--- src/rtl/rst_seq_pkg.sv ---
// Shared types and default parameters for the reset sequencer.
// Declares the FSM state enum and the counter width helper.
package rst_seq_pkg;

  typedef enum logic [1:0] {
    ST_IDLE    = 2'd0,
    ST_ASSERT  = 2'd1,
    ST_RELEASE = 2'd2,
    ST_FIN     = 2'd3
  } state_e;

  localparam int unsigned DEF_N_OUT    = 4;
  localparam int unsigned DEF_HOLD_CYC = 8;
  localparam int unsigned DEF_GAP_CYC  = 2;

  // The counter has to reach the terminal value itself, so it needs room for max+1 codes.
  function automatic int unsigned cnt_width(input int unsigned hold, input int unsigned gap);
    int unsigned m;
    m = (hold > gap) ? hold : gap;
    return (m < 1) ? 1 : $clog2(m + 1);
  endfunction

endpackage

--- src/rtl/rst_seq_if.sv ---
// Soft-reset request and sequenced reset outputs of rst_seq.
// req is level-sampled on every rising edge; all other signals are registered by the slave.
interface rst_seq_if #(
  parameter int unsigned N_OUT = rst_seq_pkg::DEF_N_OUT
);
  import rst_seq_pkg::*;

  logic             req;
  logic [N_OUT-1:0] rst_n_out;
  logic             busy;
  logic             done;
  state_e           dbg_state;

  modport master (output req, input rst_n_out, busy, done, dbg_state);
  modport slave  (input req, output rst_n_out, busy, done, dbg_state);

endinterface

--- src/rtl/rst_seq_cnt.sv ---
// Shared hold/gap counter: clears on rst, loads 1, counts up, flags the terminal count.
// Loading 1 (not 0) makes the edge that loads it count as the first cycle of the interval.
module rst_seq_cnt #(
  parameter int unsigned W = 4
) (
  input  logic         clk,
  input  logic         rst,
  input  logic         load,
  input  logic         en,
  input  logic [W-1:0] tc,
  output logic         hit
);

  logic [W-1:0] count_q;
  logic [W-1:0] count_d;

  always_comb begin
    count_d = count_q;
    if (load) begin
      count_d = W'(1);
    end else if (en) begin
      count_d = count_q + W'(1);
    end
  end

  always_ff @(posedge clk) begin
    if (rst) begin
      count_q <= '0;
    end else begin
      count_q <= count_d;
    end
  end

  assign hit = (count_q == tc);

endmodule

--- src/rtl/rst_seq.sv ---
// Reset sequencer: holds all downstream resets low, then releases them one by one
// in index order, pulses done, and idles until the next req or block reset.
module rst_seq
  import rst_seq_pkg::*;
#(
  parameter int unsigned N_OUT    = DEF_N_OUT,
  parameter int unsigned HOLD_CYC = DEF_HOLD_CYC,
  parameter int unsigned GAP_CYC  = DEF_GAP_CYC
) (
  input logic      clk,
  input logic      rst,
  rst_seq_if.slave bus
);

  localparam int unsigned   CW       = cnt_width(HOLD_CYC, GAP_CYC);
  localparam int unsigned   IW       = (N_OUT > 1) ? $clog2(N_OUT) : 1;
  localparam logic [IW-1:0] LAST_IDX = IW'(N_OUT - 1);
  localparam logic [CW-1:0] HOLD_TC  = CW'(HOLD_CYC);
  localparam logic [CW-1:0] GAP_TC   = CW'(GAP_CYC);

  state_e           state_q, state_d;
  logic [IW-1:0]    idx_q, idx_d;
  logic [N_OUT-1:0] rst_n_q, rst_n_d;
  logic             busy_q, busy_d;
  logic             done_q, done_d;
  logic             cnt_load, cnt_en, cnt_hit;
  logic [CW-1:0]    cnt_tc;

  assign cnt_tc = (state_q == ST_ASSERT) ? HOLD_TC : GAP_TC;

  rst_seq_cnt #(.W(CW)) u_cnt (
    .clk  (clk),
    .rst  (rst),
    .load (cnt_load),
    .en   (cnt_en),
    .tc   (cnt_tc),
    .hit  (cnt_hit)
  );

  always_comb begin
    state_d  = state_q;
    idx_d    = idx_q;
    rst_n_d  = rst_n_q;
    busy_d   = 1'b1;
    done_d   = 1'b0;
    cnt_load = 1'b0;
    cnt_en   = 1'b0;
    // A request wins in every state, including FIN where it suppresses done.
    if (bus.req) begin
      state_d  = ST_ASSERT;
      idx_d    = '0;
      rst_n_d  = '0;
      cnt_load = 1'b1;
    end else begin
      case (state_q)
        ST_IDLE: begin
          busy_d = 1'b0;
        end
        ST_ASSERT, ST_RELEASE: begin
          if (cnt_hit) begin
            cnt_load       = 1'b1;
            rst_n_d[idx_q] = 1'b1;
            if (idx_q == LAST_IDX) begin
              state_d = ST_FIN;
            end else begin
              state_d = ST_RELEASE;
              idx_d   = idx_q + IW'(1);
            end
          end else begin
            cnt_en = 1'b1;
          end
        end
        ST_FIN: begin
          state_d = ST_IDLE;
          done_d  = 1'b1;
        end
        default: begin
          state_d = ST_ASSERT;
          rst_n_d = '0;
        end
      endcase
    end
  end

  always_ff @(posedge clk) begin
    if (rst) begin
      state_q <= ST_ASSERT;
      idx_q   <= '0;
      rst_n_q <= '0;
      busy_q  <= 1'b1;
      done_q  <= 1'b0;
    end else begin
      state_q <= state_d;
      idx_q   <= idx_d;
      rst_n_q <= rst_n_d;
      busy_q  <= busy_d;
      done_q  <= done_d;
    end
  end

  assign bus.rst_n_out = rst_n_q;
  assign bus.busy      = busy_q;
  assign bus.done      = done_q;
  assign bus.dbg_state = state_q;

endmodule
--- src/flat_wrapper.sv ---
// flat-port wrapper written by rule: the top's interface ports become plain ports
module rst_seq_flat import rst_seq_pkg::*;
#(
  parameter int unsigned N_OUT    = DEF_N_OUT,
  parameter int unsigned HOLD_CYC = DEF_HOLD_CYC,
  parameter int unsigned GAP_CYC  = DEF_GAP_CYC
)
  (clk, rst, bus_req, bus_rst_n_out, bus_busy, bus_done, bus_dbg_state);
  rst_seq_if #(.N_OUT(N_OUT)) bus_i ();
  input logic clk;
  input logic rst;
  input wire logic [$bits(bus_i.req)-1:0] bus_req;
  output wire logic [$bits(bus_i.rst_n_out)-1:0] bus_rst_n_out;
  output wire logic [$bits(bus_i.busy)-1:0] bus_busy;
  output wire logic [$bits(bus_i.done)-1:0] bus_done;
  output wire logic [$bits(bus_i.dbg_state)-1:0] bus_dbg_state;
  assign bus_i.req = bus_req;
  assign bus_rst_n_out = bus_i.rst_n_out;
  assign bus_busy = bus_i.busy;
  assign bus_done = bus_i.done;
  assign bus_dbg_state = bus_i.dbg_state;
  rst_seq #(.N_OUT(N_OUT), .HOLD_CYC(HOLD_CYC), .GAP_CYC(GAP_CYC)) u_core (.clk(clk), .rst(rst), .bus(bus_i));
endmodule
--- config.mk ---
export PLATFORM = ihp-sg13g2
export DESIGN_NAME = rst_seq_flat
export DESIGN_NICKNAME = d
export VERILOG_FILES = /design/src/rtl/rst_seq_pkg.sv /design/src/rtl/rst_seq_if.sv /design/src/rtl/rst_seq_cnt.sv /design/src/rtl/rst_seq.sv /design/src/flat_wrapper.sv
export SDC_FILE = /design/constraint.sdc
export NUM_CORES = 1
export LEC_CHECK = 0
export BUFFER_PORTS_ARGS = -buffer_cell sg13g2_buf_2
export CORE_AREA = 20 20 83 86
export DETAILED_ROUTE_END_ITERATION = 7
export DIE_AREA = 0 0 103 106
export SLEW_MARGIN = 30
export SYNTH_ARGS = -nofsm -noshare
export SYNTH_HDL_FRONTEND = slang
export SYNTH_SLANG_ARGS = --single-unit
--- constraint.sdc ---
create_clock -name clk -period 1.8 [get_ports clk]
set_input_delay 0.09 -clock clk [delete_from_list [all_inputs] [get_ports clk]]
set_output_delay 0.09 -clock clk [all_outputs]
set_load 0.05 [all_outputs]
==> results of run 1 <==
-- power by group --
part           switching [mW]  internal [mW]  total (mW)
Sequential            0.00145          0.412       0.413
Combinational          0.0114        0.00639      0.0178
Clock                  0.0605         0.0336      0.0942
-- worst max-delay path by stage --
| stage | startpoint | end | slack (ns) | cells past startpoint |
|---|---|---|---|---|
| 2_1_floorplan | u_core.bus.dbg_state[0] | u_core.u_cnt.count_q[3] | 0.72 | 4 |
| 3_3_place_gp | u_core.bus.dbg_state[0] | u_core.bus.rst_n_out[2] | 0.75 | 5 |
| 3_5_place_dp | u_core.bus.dbg_state[0] | u_core.bus.rst_n_out[2] | 0.72 | 5 |
| 4_1_cts | u_core.bus.dbg_state[0] | u_core.bus.rst_n_out[2] | 0.69 | 5 |
| 5_1_grt | u_core.bus.dbg_state[0] | u_core.bus.rst_n_out[2] | 0.60 | 5 |
| 6_report | u_core.bus.dbg_state[0] | u_core.bus.rst_n_out[2] | 0.71 | 5 |
-- kinds of logic (layout without fill, tap and decap cells) --
kind of cell | Yosys count | after routing | share of synthesized area
and+or+nand+nor | 32 | 32 | 0.2493
AOI/OAI and AO/OA | 14 | 14 | 0.1058
DFF | 14 | 14 | 0.5478
xor gates and xnor gates | 4 | 4 | 0.04638
buffers and inverters | 3 | 17 | 0.01449
muxes | 2 | 2 | 0.03044
other | 1 | 14 | 0.005797
-- final cells by class --
| class | instances | area, µm² |
|---|---|---|
| Tie cell | 14 | 101.6 |
| Inverter | 2 | 10.89 |
| Clock buffer | 3 | 27.22 |
| Multi-Input combinational cell | 52 | 540.7 |
| Timing Repair Buffer | 12 | 105.2 |
| Sequential cell | 14 | 685.8 |
| Fill cell | 258 | 2302 |
-- stage by stage --
| stage | setup WS [ns] | util | cell area [µm²] | power (mW) |
|---|---|---|---|---|
| 6_report | 0.7086 | 0.3899 | 1471 | 0.5251 |
| 5_1_grt | 0.6003 | 0.3899 | 1471 | 0.5438 |
| 4_1_cts | 0.6855 | 0.3899 | 1471 | 0.5302 |
| 3_5_place_dp | 0.7244 | 0.3827 | 1444 | 0.4396 |
| 3_3_place_gp | 0.7534 | 0.3827 | 1444 | 0.4395 |
| 2_1_floorplan | 0.7167 | - | 1346 | 0.4347 |
-- cell usage in the layout (no fill, tap or decap), types with 2 or more instances in the layout --
cell / netlist / routed
dfrbpq_1: 14 / 14
tiehi: 1 / 14
buf_2: 0 / 13
nand2_1: 9 / 9
o21ai_1: 7 / 7
a21oi_1: 5 / 5
nor2b_1: 3 / 3
xnor2_1: 3 / 3
and3_1: 3 / 3
nand3_1: 3 / 3
nor2b_2: 2 / 2
nor2_1: 2 / 2
or2_1: 2 / 2
nand2b_1: 2 / 2
inv_1: 2 / 2
nand3b_1: 2 / 2
buf_1: 1 / 2
-- metal layers --
metal | vias to the layer above | routed length, µm
Metal1 | 290 | -
Metal2 | 205 | 1022
Metal3 | 0 | 780
Metal5 | - | 0
Metal4 | 0 | 0
-- worst max-delay path: stages, from the launching register on --
cell	delay [ns]
dfrbpq_1	0.26
nor2b_2	0.17
a22oi_1	0.12
nand2b_2	0.13
buf_1	0.15
o21ai_1	0.12
-- sequential cells by signal, summed over array words and instances (netlist names) --
signal / count
u_core.idx_q: 2
u_core.bus.rst_n_out: 4
u_core.bus.done: 1
u_core.bus.busy: 1
u_core.u_cnt.count_q: 4
u_core.bus.dbg_state: 2
==> impl_metrics.toml, run 1 <==
[job]
maxCapViolCount = 0

[grt]
grt-ovfl-total = 0
metal4_usage = 0
metal2_usage = 0.07448
use_metal3 = 0.04180
grt_pass1_vias = 565
grtUsageTotal = 0.02784
antenna_found_initial = 0
grt_pass1_wl_mm = 3.211
grt_max_degree = 9
grt.busiest_layer = "Metal2"

[final_layout]
nets = 102
antennaDiodeCount = 0
layout.cells.non_filler = 97
area.growth.synth_to_final_pct = 17.54
drive_gt1_frac = 0.1856

[synth]
ys_warn_count = 1
synth_area_leaders = "dfrbpq_1 55%, nand2_1 5.2%, o21ai_1 5.1%"
postSynthAreaPerCell_um2 = 17.88
synth_largest_area_cell = "dfrbpq_1"
syn_inst = 70
ys_seq_elements = 14
yosysTopAreaCellShare = 0.5478
synth_ff_type = "dfrbpq_1"
syn-cell-area_um2 = 1252
yosysMostFrequentCell = "dfrbpq_1"
ys_types = 25
synthTopCellsByCount = "14 x dfrbpq_1, 9 x nand2_1, 7 x o21ai_1, 5 x a21oi_1"
ys_seq_area_frac = 0.5478

[worst_hold_path]
hold_end = "u_core.u_cnt.count_q[0]"
min_from = "rst"
hold_class = "input port to flop"
whs_path_depth = 2

[drt]
vias = 495
drt_first_pass_iters = 3
via_per_inst = 5.103
wire_per_inst_um = 18.59
drt_iter0_drc = 33
ant_nets = 0
route.detailed.drc = 0
wl_mm = 1.803

[setup_path]
crit_path_end_kind = "flop"
r2r_end = "u_core.bus.rst_n_out[2]"
path_max_fanout = 8
start_kind = "flop"
critPathRequiredTime_ns = 1.85
ff2ff_path_depth = 5
timing.rr.start = "u_core.bus.dbg_state[0]"
rrSetupSlack_ns = 0.71
crit_arrival_ns = 1.14
critPathKind = "flop to flop"

[sta]
hold_viol_final = 0
drv_fanout = 0
slew_headroom = 0.9137
hold_ws_ns = 0.02743
tightest_slew_ns = 0.2164
finalSetupTns_ns = 0
rsz0062_at_grt = "no"
min_period_ns = 1.091
timing.fmax_mhz = 916.3
slew_viol_final = 0
post-route-period-util = 0.6063
clock_skew_ns = 0.0007061
finalSetupViolCount = 0

[floorplanning]
ios = 11
core_um2 = 3774
fp-row-count = 16
die_h_um = 106
taps = 0
die_width_um = 103
initial_core_util = 0.3317
fp.dieArea_um2 = 10920

[clocking]
h-tree-depth = 1
clk_pin_slew_ns = 0.07
clk_latency_ns = 0.18
cts_inserted_buffers = 3
cts-resized-gates = 0
tritoncts = "built"
cts_setup_buffers = 0
cts.sinks = 14
cts-root-buf = "buf_2"
ctsHoldBuffers = 0
clockBufferDepth = 2

[run_status]
status = "completed"

[placed_design]
hpwlAfterDp_mm = 1.406
dp.cells = 94
gp_congestion = 0.4786
io_buffers = 10

[pwr]
ir_drop_v = 0.001571
power.density_nw_per_um2 = 356.8
p_leak_nw = 145.1
(Power assumes the default switching activity.)
==> inputs of run 2 (changes only) <==
clock period = 1.08 ns   (was 1.8 ns; I/O delays follow)
==> run 2 against run 1 <==
  * Flip-flop and latch count is the same
  * Clock-buffer cell count grew 1
  * Utilization grew 1.9 points
  * Final area grew 4.9%
  * Combinational power grew 84%
  * Sequential share of layout area shrank 1.8 points
  * Highest routed layer is now Metal4
==> impl_metrics.toml, run 2 (synthesis results as in run 1) <==
[worst_hold_path]
hold_class = "input port to flop"

[floorplanning]
initial_core_util = 0.3317
fp-row-count = 16
core_um2 = 3774
fp.dieArea_um2 = 10920
die_h_um = 106
ios = 11
taps = 0
die_width_um = 103

[final_layout]
nets = 109
area.growth.synth_to_final_pct = 23.33
final_cell_mix = "14 x tiehi, 13 x buf_2, 11 x dfrbpq_1"
drive_gt1_frac = 0.2000
layout_commonest_cell = "tiehi"
fillers = 253
antennaDiodeCount = 0

[sta]
post-route-period-util = 0.9114
finalSetupViolCount = 0
timing.fmax_mhz = 1016
hold_viol_final = 0
slew_viol_final = 0
clock_skew_ns = 0.01022
drv_fanout = 0
hold_ws_ns = 0.04759
min_period_ns = 0.9843
tightest_slew_ns = 0.2437
slew_headroom = 0.9028
rsz0062_at_grt = "no"
finalSetupTns_ns = 0

[setup_path]
critPathRequiredTime_ns = 1.13
crit_slowest_cell = "dfrbpq_2"
path_max_fanout = 7
crit_arrival_ns = 1.04
crit_path_end_kind = "flop"
critPathKind = "flop to flop"
start_kind = "flop"
path_cells = "nor2b_2 -> a22oi_1 -> nand2b_2 -> buf_1 -> o21ai_1"
cp_slowest_stage_delay_ns = 0.24

[clocking]
cts-root-buf = "buf_2"
clockBufferDepth = 2
h-tree-depth = 1
clk_pin_slew_ns = 0.09
cts.sinks = 14
clk_latency_ns = 0.18
cts_inserted_buffers = 3
tritoncts = "built"

[pwr]
power.density_nw_per_um2 = 579.2
p_sw_mw = 0.1291
clkPwrFrac = 0.193
internal_power_mw = 0.7651
p_seq_frac = 0.770
combPwrFrac = 0.037
p_leak_nw = 141.7
ir_drop_v = 0.001695
swShare = 0.1443

[drt]
drt_first_pass_iters = 3
wl_mm = 1.899
route.detailed.drc = 0
via_per_inst = 5.000
vias = 525
drt_iter0_drc = 16
ant_nets = 0
wire_per_inst_um = 18.09

[grt]
grtUsageTotal = 0.02736
antenna_found_initial = 0
grt-ovfl-total = 0
grt_max_degree = 9
grt_pass1_vias = 547
grt_pass1_wl_mm = 3.261

[placed_design]
hpwlAfterDp_mm = 1.432
gp_congestion = 0.4685
io_buffers = 10

[job]
maxCapViolCount = 0

[run_status]
status = "completed"
run 2: what timing repair did:
item / in CTS / in global routing
endpoints found under the hold margin: 1 / 0
gates resized for setup: 1 / 1
endpoints found under the setup margin: 2 / 3
hold buffers: 1 / 0
setup buffers: 0 / 4
run 2: power groups by stage:
| stage | clock network [mW] | logic, mW | registers, mW |
|---|---|---|---|
| after floorplan | 0 | 0.0218 | 0.703 |
| after global placement | 0 | 0.0298 | 0.703 |
| after detailed placement | 0 | 0.0303 | 0.704 |
| after CTS | 0.183 | 0.0325 | 0.687 |
| after global routing | 0.200 | 0.0378 | 0.686 |
| final | 0.173 | 0.0328 | 0.689 |
run 2: worst max-delay path, delay by kind of cell (launching register included):
| family | cells | cell delay, ns |
|---|---|---|
| buf+inv | 1 | 0.11 |
| compound gates | 2 | 0.20 |
| simple gates | 2 | 0.31 |
| flops | 1 | 0.24 |
run 2: cell type report:
type                       instances  area, µm²  area share
clock buffer                       4      34.47     0.02233
sequential                        14      691.3      0.4477
multi-input combinational         52      540.7      0.3502
timing repair buffer              19      165.1      0.1069
tie                               14      101.6     0.06581
inverter                           2      10.89    0.007051
run 2: final timing paths:
| kind | slack, ns | start | endpoint | cells past startpoint |
|---|---|---|---|---|
| worst max-delay path | 0.1 | u_core.bus.dbg_state[0] | u_core.bus.rst_n_out[0] | 5 |
| worst min-delay path | 0.05 | bus_req | u_core.u_cnt.count_q[0] | 3 |
| worst max register to register | 0.1 | u_core.bus.dbg_state[0] | u_core.bus.rst_n_out[0] | 5 |
| worst min register to register | 0.29 | u_core.bus.rst_n_out[3] | u_core.bus.rst_n_out[3] | 2 |
run 2: routing by layer:
metal   vias up  GRT usage  wire length [µm]
Metal3        2    0.03917               833
Metal1      304          -                 -
Metal4        0          0                 2
Metal5        -          0                 0
Metal2      219    0.07586              1063
run 2: metrics by stage:
stage               power (mW)  utilization  worst slack, ns  area [µm²]  std cells
global placement        0.7331       0.3870          0.08960        1461         96
global route            0.9245       0.4091         0.008521        1544        105
finish                  0.8943       0.4091          0.09572        1544        105
CTS                     0.9025       0.4010          0.02729        1513        101
floorplan               0.7248            -          0.01123        1348         83
detailed placement      0.7341       0.3870          0.03850        1461         96
==> inputs of run 3 (changes only) <==
REMOVE_ABC_BUFFERS = 1   (was unset)
==> run 3 against run 2 <==
  * Register-to-register slack better by 0.05 ns
  * Final area rose by 1.1%
  * Critical path depth unchanged
  * Combinational power grew 8.2%
  * Die area unchanged
  * Global-route usage is 0.14 points lower
  * Flip-flop and latch count did not move
  * First-iteration DRC count increased by 75%
  * Critical path type unchanged
==> impl_metrics.toml, run 3 (synthesis results as in run 1) <==
[run_status]
status = "completed"

[clocking]
clockBufferDepth = 2
cts-root-buf = "buf_2"
clk_latency_ns = 0.17
cts_inserted_buffers = 3
h-tree-depth = 1
clk_pin_slew_ns = 0.07
cts.sinks = 14
tritoncts = "built"

[worst_hold_path]
hold_class = "input port to flop"
min_from = "bus_req"
whs_path_depth = 3
hold_end = "u_core.u_cnt.count_q[0]"

[floorplanning]
ios = 11
die_width_um = 103
core_um2 = 3774
fp.dieArea_um2 = 10920
initial_core_util = 0.3317
taps = 0
die_h_um = 106
fp-row-count = 16

[final_layout]
nets = 111
final_cell_mix = "14 x tiehi, 13 x buf_2, 12 x dfrbpq_1"
drive_gt1_frac = 0.2075
area.growth.synth_to_final_pct = 24.64
layout.cells.non_filler = 106
multi_input_area_um2 = 544.3
fin_util = 0.4135
layout_commonest_cell = "tiehi"
antennaDiodeCount = 0
fillers = 251
regArea_um2 = 689.5

[sta]
drv_fanout = 0
rsz0062_at_grt = "no"
clock_skew_ns = 0.001737
timing.fmax_mhz = 1065
finalSetupViolCount = 0
hold_viol_final = 0
tightest_slew_ns = 0.1685
slew_headroom = 0.9328
post-route-period-util = 0.8693
slew_viol_final = 0
min_period_ns = 0.9389
fin_ws_ns = 0.1411

[drt]
metal4_length_um = 23
drt_first_pass_iters = 4
wire_per_inst_um = 17.90
drt_iter0_drc = 28
dr_wl_metal3_um = 815
ant_nets = 0
via_per_inst = 5.142
vias = 545
metal2Wirelength_mm = 1.057
route.detailed.drc = 0
wl_mm = 1.897

[pwr]
clkPwrFrac = 0.174
ir_drop_v = 0.003904
p_seq_frac = 0.785
power.density_nw_per_um2 = 562.2
swShare = 0.1370
combPwrFrac = 0.041
p_leak_nw = 140.0
totalPowerFinal_mw = 0.8772
p_sw_mw = 0.1202
internal_power_mw = 0.7569

[setup_path]
crit_arrival_ns = 0.98
critPathRequiredTime_ns = 1.12
crit_path_end_kind = "flop"
critPathKind = "flop to flop"
start_kind = "flop"
path_max_fanout = 4
crit_slowest_cell = "dfrbpq_1"
rrSetupSlack_ns = 0.14
cp_slowest_stage_delay_ns = 0.22
r2r_end = "u_core.idx_q[1]"
path_cells = "nor2b_2 -> a22oi_1 -> nand2b_2 -> buf_4 -> o21ai_1"
timing.rr.start = "u_core.u_cnt.count_q[3]"
ff2ff_path_depth = 5

[placed_design]
gp_congestion = 0.4783
dp.cells = 99
io_buffers = 10
preCtsSetupSlack_ns = 0.1056
hpwlAfterDp_mm = 1.424

[grt]
grt_pass1_vias = 555
grt_max_degree = 9
antenna_found_initial = 0
grtUsageTotal = 0.02591
grt_pass1_wl_mm = 3.124
grt-ovfl-total = 0

[job]
maxCapViolCount = 0
==> run 3: worst max-delay path, delay by kind of cell, from the launching register on <==
family,cells,cell delay (ns)
flops,1,0.22
buf+inv,1,0.10
simple gates,2,0.29
compound gates,2,0.21
==> run 3: worst max path at each step <==
| stage | from | endpoint | slack (ns) | cells after the start |
|---|---|---|---|---|
| floorplan | u_core.bus.dbg_state[0] | u_core.u_cnt.count_q[3] | -0.005 | 4 |
| detailed placement | u_core.bus.dbg_state[0] | u_core.bus.rst_n_out[0] | 0.11 | 5 |
| CTS | u_core.bus.dbg_state[0] | u_core.bus.rst_n_out[0] | 0.06 | 5 |
| global placement | u_core.bus.dbg_state[0] | u_core.bus.rst_n_out[1] | 0.12 | 5 |
| global route | u_core.u_cnt.count_q[1] | u_core.idx_q[1] | 0.05 | 5 |
| finish | u_core.u_cnt.count_q[3] | u_core.idx_q[1] | 0.14 | 5 |
==> run 3: power by group through the flow <==
| stage | Clock (mW) | Combinational, mW | Sequential, mW |
|---|---|---|---|
| after floorplan | 0 | 0.0211 | 0.703 |
| after global placement | 0 | 0.0318 | 0.703 |
| after global routing | 0.180 | 0.0407 | 0.686 |
| after detailed placement | 0 | 0.0317 | 0.703 |
| final | 0.153 | 0.0355 | 0.689 |
| after CTS | 0.165 | 0.0340 | 0.687 |
==> run 3: area by class of cell <==
class	instances	area share
Sequential cell	14	0.4419
Multi-Input combinational cell	52	0.3488
Timing Repair Buffer	21	0.1198
Tie cell	14	0.06512
Clock buffer	3	0.01744
Inverter	2	0.006977
==> run 3: through the flow <==
step | instance area, µm² | TNS, ns | hold WS (ns)
global placement | 1481 | 0 | 0.1866
floorplan | 1339 | -0.004916 | 0.1067
global route | 1560 | 0 | 0.06424
CTS | 1524 | 0 | 0.05036
detailed placement | 1481 | 0 | 0.1891
finish | 1560 | 0 | 0.06444
==> run 3: layer usage <==
metal,global-route usage,part of all wire
Metal5,0,0
Metal2,0.06575,0.56
Metal3,0.04147,0.43
Metal4,0,0.012
==> run 3: timing repair <==
| item | 4_1_cts | 5_1_grt |
|---|---|---|
| setup buffers | 0 | 3 |
| hold endpoints to repair | 1 | 0 |
| setup endpoints to repair | 0 | 4 |
| hold buffers | 1 | 0 |
| gates resized for setup | 0 | 3 |
